`src/rtl/regfile_wb_arbiter.sv`:
```
// Two-source arbiter for the register file write port, req0 has priority.
// Define WB_FAIR_EN to add the req1 starvation counter and FORCE1 state.
module regfile_wb_arbiter #(
   parameter int DATA_W     = 32,
   parameter int ADDR_W     = 5,
   parameter int STARVE_MAX = 4
) (
   input  logic              Clk,
   input  logic              rst,
   input  logic              req0_valid,
   input  logic [ADDR_W-1:0] req0_rd,
   input  logic [DATA_W-1:0] req0_data,
   output logic              req0_ready,
   input  logic              req1_valid,
   input  logic [ADDR_W-1:0] req1_rd,
   input  logic [DATA_W-1:0] req1_data,
   output logic              req1_ready,
   output logic              write,
   output logic [ADDR_W-1:0] rd,
   output logic [DATA_W-1:0] entradaWb,
   output logic              grant_id
);

   if (STARVE_MAX < 1 || STARVE_MAX > 15) begin : g_chk
      $error("STARVE_MAX out of range 1..15");
   end

   logic xfer0;
   logic xfer1;

   assign xfer0 = req0_valid & req0_ready;
   assign xfer1 = req1_valid & req1_ready;

`ifdef WB_FAIR_EN
   typedef enum logic {
      PRIO0,
      FORCE1
   } state_t;

   localparam logic [3:0] LIM = 4'(STARVE_MAX);

   state_t     state;
   state_t     state_n;
   logic [3:0] cnt;
   logic [3:0] cnt_n;

   always_comb begin
      req0_ready = 1'b0;
      req1_ready = 1'b0;
      state_n    = state;
      cnt_n      = 4'd0;
      if (!rst) begin
         unique case (state)
            PRIO0: begin
               req0_ready = req0_valid;
               req1_ready = req1_valid & ~req0_valid;
            end
            FORCE1: begin
               req1_ready = req1_valid;
               req0_ready = ~req1_valid & req0_valid;
            end
            default: ;
         endcase
      end
      // Saturating count of consecutive denied req1 cycles
      if (req1_valid && !req1_ready)
         cnt_n = (cnt >= LIM) ? LIM : cnt + 4'd1;
      unique case (state)
         PRIO0:
            if (cnt_n == LIM)
               state_n = FORCE1;
         FORCE1:
            if (!req1_valid || req1_ready)
               state_n = PRIO0;
         default: state_n = PRIO0;
      endcase
   end

   always_ff @(posedge Clk) begin
      if (rst) begin
         state <= PRIO0;
         cnt   <= 4'd0;
      end else begin
         state <= state_n;
         cnt   <= cnt_n;
      end
   end
`else
   always_comb begin
      req0_ready = ~rst & req0_valid;
      req1_ready = ~rst & req1_valid & ~req0_valid;
   end
`endif

   // Writes to $0 are accepted but never reach the port
   always_ff @(posedge Clk) begin
      if (rst) begin
         write     <= 1'b0;
         rd        <= '0;
         entradaWb <= '0;
         grant_id  <= 1'b0;
      end else if (xfer0) begin
         write <= (req0_rd != '0);
         if (req0_rd != '0) begin
            rd        <= req0_rd;
            entradaWb <= req0_data;
            grant_id  <= 1'b0;
         end
      end else if (xfer1) begin
         write <= (req1_rd != '0);
         if (req1_rd != '0) begin
            rd        <= req1_rd;
            entradaWb <= req1_data;
            grant_id  <= 1'b1;
         end
      end else begin
         write <= 1'b0;
      end
   end

endmodule

```
`config.mk`:
```
export PLATFORM = asap7
export DESIGN_NAME = regfile_wb_arbiter
export DESIGN_NICKNAME = d
export VERILOG_FILES = /design/src/rtl/regfile_wb_arbiter.sv
export SDC_FILE = /design/constraint.sdc
export NUM_CORES = 1
export LEC_CHECK = 0
export ABC_CLOCK_PERIOD_IN_PS = 300
export BUFFER_PORTS_ARGS = -buffer_cell BUFx2_ASAP7_75t_R
export CAP_MARGIN = 0
export CORE_MARGIN = 1.5
export CORE_UTILIZATION = 44
export CORNER = WC
export CTS_CLUSTER_DIAMETER = 25
export CTS_CLUSTER_SIZE = 10
export DETAILED_ROUTE_END_ITERATION = 16
export PLACE_DENSITY = 0.76
export SETUP_SLACK_MARGIN = 10.0
export SLEW_MARGIN = 20
export SYNTH_ARGS = -nofsm -noshare
export SYNTH_HDL_FRONTEND = slang
export SYNTH_SLANG_ARGS = --single-unit
```
`constraint.sdc`:
```
# times in ps, capacitances in fF
create_clock -name Clk -period 300 [get_ports Clk]
set_input_delay 60 -clock Clk [delete_from_list [all_inputs] [get_ports Clk]]
set_output_delay 60 -clock Clk [all_outputs]
set_load 2 [all_outputs]
```
## After elaboration in Yosys (flattened, before gate mapping)

Index checks and enable logic that the tools add are counted.

- Register bits after elaboration: 39
- Bits of input ports: 78
- Word-level logic and storage cells: 31

- Eq/ne operators: 1
- Mux-type cells: 14
- Bitwise operators: 7
- Reductions and logical operators: 5

Operator list:

| cell | count |
|---|---|
| $mux W32 | 4 |
| $mux W5 | 4 |
| $reduce_bool A5 Y1 | 2 |
| $mux W1 | 6 |
| $and A1 B1 Y1 | 5 |
| $reduce_bool A2 Y1 | 2 |
| $reduce_and A3 Y1 | 1 |
| $ne A2 B1 Y1 const B | 1 |
| $not A1 Y1 | 2 |

## Logic depth before layout (Yosys ltp)

Gate-level depths: netlist of the first run.

- Depth in word-level cells: 6
- Gate-level depth with buffers: 6
- Depth with buffers taken out: 4

## Least setup slack after synthesis of the first run

Ideal clock, no wire load.

- Path kind: input port to flip-flop
- From: input port req0_rd[4]
- To: register entradaWb[0]
- Arrival: 308.3 ps
- Data required time: 271.9 ps
- Slack: -36.4 ps
- Stages on the path: 6
- Buffers on the path: 2
- Cell sequence: OR5x1 -> AND3x2 -> NOR2x1 -> BUFx3 -> BUFx3 -> AO21x2

- Cells in the longest elaborated chain, start to end: 3

Ends and longest elaborated chain:

| element | line | source |
|---|---|---|
| from (decl) | 11 | `input logic [ADDR_W-1:0] req0_rd,` |
| $reduce_bool A5 Y1 | 104 | `if (req0_rd != '0) begin` |
| $ne A2 B1 Y1 (no line) | -- |  |
| $reduce_and A3 Y1 (no line) | -- |  |
| to (signal assigned) | 106 | `entradaWb <= req0_data;` |
| to (signal assigned) | 113 | `entradaWb <= req1_data;` |
| to (decl) | 20 | `output logic [DATA_W-1:0] entradaWb,` |

Every way passes these cells.
A chain may end at the register's enable or synchronous reset.

## Worst setup path after layout of the first run

- From: register entradaWb[12]
- To: output port entradaWb[12]

No word-level cell between the ends.

==> flow_metrics.tcl, run 1 <==
set metrics [dict create \
    status "completed" \
    synth_top_cell_area_share_pct 32.7 \
    cts_tree "done" \
    setup_tns_ps 0 \
    start_util_pct 45.4 \
    h-tree-depth 2 \
    m4WireLength_um 94 \
    hpwl_um 686 \
    cts_root_buffer "BUFx2" \
    cts_buffers 5 \
    clkPwrFrac_pct 22.8 \
    num-nets-final 549 \
    wl_um 905 \
    drt-initial-drc-count 60 \
    core_area_um2 76.5 \
    synth-main-ff-cell "DFFHQNx1" \
    route.detailed.drc 0 \
    finalHoldViolCount 0 \
    setup_viol 0 \
    crit_arrival_ps 229 \
    endpoint_kind "output pin" \
    diodes 0 \
    period_share_pct 96.2 \
    synth_area_per_cell_um2 0.114 \
    power_switching_mw 0.0827 \
    cap_violations 0 \
    syn_area_um2 34.8 \
    die_h_um 11.9 \
    clock_sinks 39 \
    die_area_um2 141 \
    synthTopCellsByArea "DFFHQNx1 33%, OA211x2 12%, AO21x1 11%, AND2x2 9.8%, NOR2x1 9.6%" \
    synth_seq_cells 39 \
    die_w_um 11.9 \
    ir_drop_mv 1.65 \
    placedCellCount 482 \
    grt_pass1_wl_um 1390 \
    highest_layer "M5" \
    finalClockSkew_ps 0 \
    sequentialPowerShare_pct 44.7 \
    seq_area_frac_synth_pct 32.7 \
    p_leak_nw 735 \
    hold_path_class "input port to flip-flop" \
    synth_area_leader_cell "DFFHQNx1" \
    portBuffers 118 \
    async_flop_share_pct 0 \
    grt_pass1_vias 3166 \
    drt-wirelength-per-cell_um 1.69 \
    cts_max_path_buffers 2 \
    synth_cell_types 17 \
    final.setup.worst_slack_ps 11.5 \
    worst-slew-pin-transition_ps 222 \
    num_vias 3164 \
    m2Wirelength_um 312 \
    netlist_instances 304 \
    final_cell_mix "141 x BUFx2, 44 x AO21x1, 40 x INVx1" \
    std_cell_rows 32 \
    swShare_pct 27.3 \
    clk_pin_slew_ps 58 \
    final_common_cell "BUFx2" \
    drive_gt1_share_pct 64.8 \
    rsz0062_at_grt "yes" \
    insertion_delay_ps 78 \
    ant_nets 0 \
    syn_to_final_growth_pct 43.7 \
    internal_power_mw 0.220 \
    grt-ovfl-total 0 \
    drtPass1Iterations 3 \
    startpoint_type "flip-flop" \
    required_ps 240 \
    max_freq_mhz 3470 \
    dp_slack_ps -52.5 \
    layoutNonFillerInstCount 536 \
    crit_path_max_fanout 2 \
    pwr-share-comb_pct 32.4 \
    routabilityCongestion 0.511 \
    hold_buffers 0 \
    vias_per_cell 5.90 \
    power-per-cell-area_nw_per_um2 6070 \
    path_class "flip-flop to output pin" \
    slew_violations 0 \
    grt_max_degree 38 \
    fill_cells 436 \
    max_slew_margin_pct 30.6 \
    synth_nets 382 \
    yosys_warnings 1 \
    wl_m3_um 399 \
    finalCriticalPeriod_ps 289 \
    io_pins 119 \
    track_usage_pct 7.68 \
]
## layer usage
| layer | vias up | GRT usage [%] |
|---|---|---|
| M6 | 0 | 0 |
| M4 | 70 | 3.14 |
| M2 | 1569 | 15.1 |
| M3 | 189 | 14.4 |
| M1 | 1336 | - |
| M7 | - | 0 |
| M5 | 0 | 5.31 |
## cells by family (layout without fill, tap and decap cells)
| group | count (synthesis) | after routing | synth area share [%] |
|---|---|---|---|
| compound gates | 112 | 112 | 32.6 |
| buf+inv | 70 | 238 | 13.5 |
| simple gates | 83 | 83 | 21.2 |
| flops | 39 | 39 | 32.7 |
## what timing repair did
item / CTS / global route
setup buffers: 25 / 20
endpoints found under the setup margin: 30 / 39
resized for setup: 7 / 36
cloned: 1 / 0
## through the flow
step	hold WS (ps)	power (mW)	instance area (um2)	util [%]
floorplan	102	0.198	34.8	-
global placement	109	0.225	45.0	58.7
detailed placement	110	0.226	45.0	58.7
CTS	36.1	0.298	47.9	62.6
global route	33.1	0.314	50.0	65.3
finish	38.0	0.303	50.0	65.3
## synth_stat cells (2+ instances only)
cell type and n:
OA211x2 37, DFFHQNx1 39, BUFx3 6, AO21x1 44
NOR2x1 38, AND2x2 39, BUFx12f 3, AO21x2 30
INVx1 42, OR5x1 2, BUFx6f 2, BUFx2 17
## power by group through the flow
stage               registers, mW  clock network, mW  logic [mW]
floorplan                   0.141                  0      0.0567
global placement            0.142                  0      0.0832
finish                      0.136             0.0693      0.0984
CTS                         0.136             0.0703      0.0915
detailed placement          0.142                  0      0.0839
global route                0.136             0.0739       0.103
## flip-flops by register name, indices dropped and copies added (netlist names)
name	flops
entradaWb	32
rd	5
grant_id	1
write	1
## worst paths after layout
check / cells after the start / start / slack (ps) / end
hold reg to reg: 2 / entradaWb[18] / 109 / entradaWb[18]
hold / removal: 3 / req1_valid / 38 / grant_id
setup reg to reg: 4 / entradaWb[10] / 73 / entradaWb[10]
setup / recovery: 2 / entradaWb[12] / 11 / entradaWb[12]
## critical path: stages (launching register included)
cell      delay, ps
DFFHQNx1         97
INVx1            21
BUFx3            30
## final cells by class
cell class / count / area [um2] / share of cell area (%)
clock inverters: 1 / 0.0729 / 0.146
multi-input cells: 195 / 18.7 / 37.4
repair buffers: 188 / 15.4 / 30.8
clock buffers: 7 / 0.685 / 1.37
flip-flops and latches: 39 / 11.4 / 22.8
well taps: 64 / 1.87 / 3.74
inverters: 42 / 1.88 / 3.76
Power figures use the tool's default switching activity.
==> inputs of run 2 (changes only) <==
--- a/config.mk
+++ b/config.mk
@@ -8,7 +8,6 @@
 export ABC_CLOCK_PERIOD_IN_PS = 300
 export BUFFER_PORTS_ARGS = -buffer_cell BUFx2_ASAP7_75t_R
 export CAP_MARGIN = 0
-export CORE_MARGIN = 1.5
 export CORE_UTILIZATION = 44
 export CORNER = WC
 export CTS_CLUSTER_DIAMETER = 25
==> run 2 against run 1 <==
Net effect:
- count of clock-buffer cells in the layout did not move
- non-clock buffer count up 2
- worst setup slack got worse by 0.89 ps
- maximum frequency fell by 0.31%
- global-route usage increased by 1.2 points
- final area down 0.58%
- combinational power down 0.4%
- wire length decreased by 3.3%
- via count is 2.8% higher
==> flow_metrics.tcl, run 2 (synthesized netlist as in run 1, its figures left out) <==
set metrics [dict create \
    cts_max_path_buffers 2 \
    reg2reg_to "rd[4]" \
    cts_buffers 5 \
    drive_gt1_share_pct 65.0 \
    hpwl_um 637 \
    clock_sinks 39 \
    finalClockSkew_ps 0 \
    p_total_mw 0.303 \
    path_class "flip-flop to output pin" \
    vias_per_cell 6.04 \
    hold_path_class "input port to flip-flop" \
    grt-ovfl-total 0 \
    placedInstanceArea_um2 44.9 \
    final_common_cell "BUFx2" \
    route.detailed.drc 0 \
    start_util_pct 45.4 \
    setup_viol 0 \
    power_switching_mw 0.0834 \
    ff2ff_setup_slack_ps 74 \
    design_area_um2 49.7 \
    hp-start "req1_valid" \
    die_w_um 10.9 \
    max_slew_margin_pct 32.8 \
    io_pins 119 \
    finalHoldViolCount 0 \
    syn_to_final_growth_pct 42.9 \
    largest_reg_flops 32 \
    drt-initial-drc-count 47 \
    drt-wirelength-per-cell_um 1.63 \
    rsz0062_at_grt "yes" \
    clkPwrFrac_pct 23.0 \
    sequentialPowerShare_pct 44.7 \
    track_usage_pct 8.92 \
    final_cell_mix "141 x BUFx2, 46 x BUFx3, 44 x AO21x1, 40 x INVx1" \
    h-tree-depth 2 \
    slew_violations 0 \
    hold_buffers 0 \
    clk_pin_slew_ps 58 \
    r2r-start "rd[4]" \
    crit_arrival_ps 229 \
    cts_root_buffer "BUFx2" \
    startpoint_type "flip-flop" \
    ant_nets 0 \
    grt_pass1_wl_um 1390 \
    diodes 0 \
    hold_depth 3 \
    core_area_um2 76.5 \
    utilization_pct 64.9 \
    hold_end "grant_id" \
    worst-slew-pin-transition_ps 215 \
    routabilityCongestion 0.522 \
    swShare_pct 27.5 \
    ir_drop_mv 1.99 \
    finalCriticalPeriod_ps 289 \
    drtPass1Iterations 3 \
    required_ps 240 \
    layoutNonFillerInstCount 538 \
    max_freq_mhz 3460 \
    p_leak_nw 726 \
    placedCellCount 483 \
    internal_power_mw 0.219 \
    regMostFlops "entradaWb" \
    wl_um 875 \
    pwr-share-comb_pct 32.3 \
    crit_path_max_fanout 2 \
    grt_max_degree 38 \
    cap_violations 0 \
    grt_pass1_vias 3241 \
    power-per-cell-area_nw_per_um2 6110 \
    portBuffers 118 \
    num_vias 3252 \
    std_cell_rows 32 \
    num-nets-final 551 \
    period_share_pct 96.5 \
    whs_ps 38.0 \
    setup_tns_ps 0 \
    die_h_um 10.9 \
    final.setup.worst_slack_ps 10.6 \
    dp_slack_ps -50.4 \
    endpoint_kind "output pin" \
    cts_tree "done" \
    reg_top3 "entradaWb: 32 flops, rd: 5 flops" \
    status "completed" \
    die_area_um2 119 \
    rr_worst_depth 4 \
    insertion_delay_ps 80 \
]
## run 2: cell count changes in the layout (fill, tap and decap cells not counted), sizes merged
| cell | delta |
|---|---|
| BUF | +2 |
## run 2: what timing repair did
item                                    4_1_cts  5_1_grt
endpoints found under the setup margin       32       39
gates resized for setup                       4       36
pin swaps                                     0        0
endpoints found under the hold margin         0        0
gates cloned                                  1        0
setup buffers                                29       17
## run 2: cell type report
cell class	instances	area (um2)
fill	462	26.8
multi-input combinational	195	18.7
timing repair buffer	190	15.1
sequential	39	11.4
inverter	42	1.87
tap	64	1.87
clock buffer	7	0.685
clock inverter	1	0.0729
## run 2: how the worst max path moves through the flow
stage | start | end | slack [ps] | depth (start not counted)
6_report | rd[3] | rd[3] | 11 | 2
5_1_grt | entradaWb[16] | entradaWb[16] | -4 | 2
4_1_cts | rd[3] | rd[3] | 8 | 2
3_5_place_dp | req1_rd[4] | entradaWb[30] | -50 | 6
3_3_place_gp | req1_rd[4] | entradaWb[27] | -48 | 6
2_1_floorplan | req0_rd[4] | entradaWb[0] | -35 | 6
## run 2: power by group through the flow
| stage | clock network (mW) | logic [mW] | registers, mW |
|---|---|---|---|
| 2_1_floorplan | 0 | 0.0567 | 0.141 |
| 3_3_place_gp | 0 | 0.0831 | 0.142 |
| 3_5_place_dp | 0 | 0.0837 | 0.142 |
| 4_1_cts | 0.0707 | 0.0915 | 0.136 |
| 5_1_grt | 0.0746 | 0.103 | 0.136 |
| 6_report | 0.0698 | 0.0980 | 0.136 |
## run 2: worst max-delay path: stages, from the launching register on
cell and delay [ps]:
DFFHQNx1 97, INVx1 21, BUFx3 31
## run 2: layer usage
layer | up-vias | GRT usage, % | routed length [um]
M7 | - | 0 | 0
M6 | 0 | 0 | 0
M5 | 0 | 4.51 | 63
M4 | 72 | 4.05 | 89
M3 | 204 | 17.6 | 418
M2 | 1636 | 17.5 | 303
M1 | 1340 | - | -
==> inputs of run 3 (changes only) <==
--- a/config.mk
+++ b/config.mk
@@ -14,6 +14,7 @@
 export CTS_CLUSTER_SIZE = 10
 export DETAILED_ROUTE_END_ITERATION = 16
 export PLACE_DENSITY = 0.76
+export RECOVER_POWER = 100
 export SETUP_SLACK_MARGIN = 10.0
 export SLEW_MARGIN = 20
 export SYNTH_ARGS = -nofsm -noshare
==> run 3 against run 2 <==
Net effect:
- the flow now finishes with violations (negative setup slack)
- combinational power shrank 1%
- hold slack gained 0.15 ps
- die area unchanged
- critical path type is now input port to flip-flop
==> flow_metrics.tcl, run 3 (synthesized netlist as in run 1, its figures left out) <==
set metrics [dict create \
    grt_pass1_wl_um 1390 \
    endpoint_kind "flip-flop" \
    crit_arrival_ps 358 \
    period_share_pct 100 \
    route.detailed.drc 0 \
    slew_violations 0 \
    track_usage_pct 8.92 \
    worst-slew-pin-transition_ps 215 \
    die_w_um 10.9 \
    cts_root_buffer "BUFx2" \
    cap_violations 0 \
    clk_pin_slew_ps 58 \
    start_util_pct 45.4 \
    finalClockSkew_ps 0 \
    clock_sinks 39 \
    max_freq_mhz 3330 \
    core_area_um2 76.5 \
    cts_max_path_buffers 2 \
    wl_m3_um 418 \
    hp-start "req1_valid" \
    layoutNonFillerInstCount 538 \
    status "finished, violations left" \
    drt-initial-drc-count 47 \
    sequentialPowerShare_pct 44.9 \
    setup_viol 1 \
    hpwl_um 637 \
    finalCriticalPeriod_ps 300 \
    rsz0062_at_grt "yes" \
    reg_top3 "entradaWb: 32 flops, rd: 5 flops" \
    power_switching_mw 0.0833 \
    worst_path_largest_cell_delay_ps 78 \
    routabilityCongestion 0.522 \
    ir_drop_mv 1.99 \
    crit_start "req1_rd[4]" \
    crit_path_cell_trace "BUFx2 -> OR5x1 -> AND4x1 -> NOR2x1 -> BUFx3 -> AO21x2" \
    largest_reg_flops 32 \
    hold_path_class "input port to flip-flop" \
    p_leak_nw 716 \
    setup_tns_ps -0.299 \
    portBuffers 118 \
    cts_buffers 5 \
    grt-ovfl-total 0 \
    drive_gt1_share_pct 64.3 \
    vias_per_cell 6.04 \
    internal_power_mw 0.218 \
    placedInstanceArea_um2 44.9 \
    std_cell_rows 32 \
    crit_path_max_fanout 27 \
    power-per-cell-area_nw_per_um2 6110 \
    final_common_cell "BUFx2" \
    drt-wirelength-per-cell_um 1.63 \
    whs_ps 38.2 \
    insertion_delay_ps 80 \
    r2r-start "rd[4]" \
    finalHoldViolCount 0 \
    grt_pass1_vias 3241 \
    die_h_um 10.9 \
    num_vias 3251 \
    drtPass1Iterations 3 \
    path_class "input port to flip-flop" \
    cts_tree "done" \
    cp_slowest_cell "OR5x1" \
    h-tree-depth 2 \
    design_area_um2 49.5 \
    ant_nets 0 \
    clkPwrFrac_pct 23.1 \
    required_ps 358 \
    num-nets-final 551 \
    max_slew_margin_pct 32.8 \
    m2Wirelength_um 305 \
    grt_max_degree 38 \
    regMostFlops "entradaWb" \
    swShare_pct 27.5 \
    diodes 0 \
    wl_um 876 \
    final.setup.worst_slack_ps -0.299 \
    pwr-share-comb_pct 32.1 \
    final_cell_mix "149 x BUFx2, 44 x AO21x1, 42 x INVx1" \
    placedCellCount 483 \
    failed_checks "negative setup slack" \
    m4WireLength_um 89 \
    syn_to_final_growth_pct 42.3 \
    io_pins 119 \
    startpoint_type "input port" \
    die_area_um2 119 \
]
==> run 3: cell count changes in the layout (fill, tap and decap cells not counted) <==
cell    change
INVx2       -2
INVx1       +2
BUFx2       +8
BUFx6f      -1
AND4x1      +1
BUFx3       -7
AND4x2      -1
==> run 3: layer usage <==
layer | vias to the layer above | part of all wire [%] | track usage, %
M4 | 72 | 10 | 4.05
M5 | 0 | 7.3 | 4.51
M6 | 0 | 0 | 0
M7 | - | 0 | 0
M3 | 204 | 48 | 17.6
M1 | 1340 | - | -
M2 | 1635 | 35 | 17.5
==> run 3: through the flow <==
stage	total power [mW]	utilization, %	setup WS (ps)
global route	0.312	64.6	-4.24
CTS	0.298	62.6	8.01
finish	0.302	64.6	-0.299
detailed placement	0.226	58.7	-50.4
global placement	0.225	58.7	-47.8
floorplan	0.198	-	-35.0
==> run 3: power by group through the flow <==
| stage | Sequential [mW] | Combinational (mW) | Clock (mW) |
|---|---|---|---|
| global placement | 0.142 | 0.0831 | 0 |
| global route | 0.136 | 0.102 | 0.0746 |
| detailed placement | 0.142 | 0.0837 | 0 |
| finish | 0.136 | 0.0970 | 0.0698 |
| CTS | 0.136 | 0.0915 | 0.0707 |
| floorplan | 0.141 | 0.0567 | 0 |
==> run 3: timing repair <==
| action | in CTS | in global routing |
|---|---|---|
| resized for setup | 4 | 36 |
| endpoints found under the setup margin | 32 | 39 |
| hold buffers | 0 | 0 |
| setup buffers | 29 | 17 |
| gates cloned | 1 | 0 |
==> run 3: worst paths after layout <==
check        depth (start not counted)  slack, ps             to
max                                  6       -0.3  entradaWb[10]
min                                  3         38       grant_id
max reg2reg                          4         74          rd[4]
min reg2reg                          2        110  entradaWb[16]
==> run 3: area by class of cell <==
cell class / instances / area, um2
Inverter: 42 / 1.84
Clock inverter: 1 / 0.0729
Clock buffer: 7 / 0.685
Tap cell: 64 / 1.87
Sequential cell: 39 / 11.4
Timing Repair Buffer: 190 / 14.9
Fill cell: 465 / 27.1
Multi-Input combinational cell: 195 / 18.7
==> run 3: critical path: cells and delay by family <==
kind	cells	cell delay (ps)
AO/OA/AOI/OAI	1	46
buffers and inverters	2	91
AND/OR/NAND/NOR	3	153
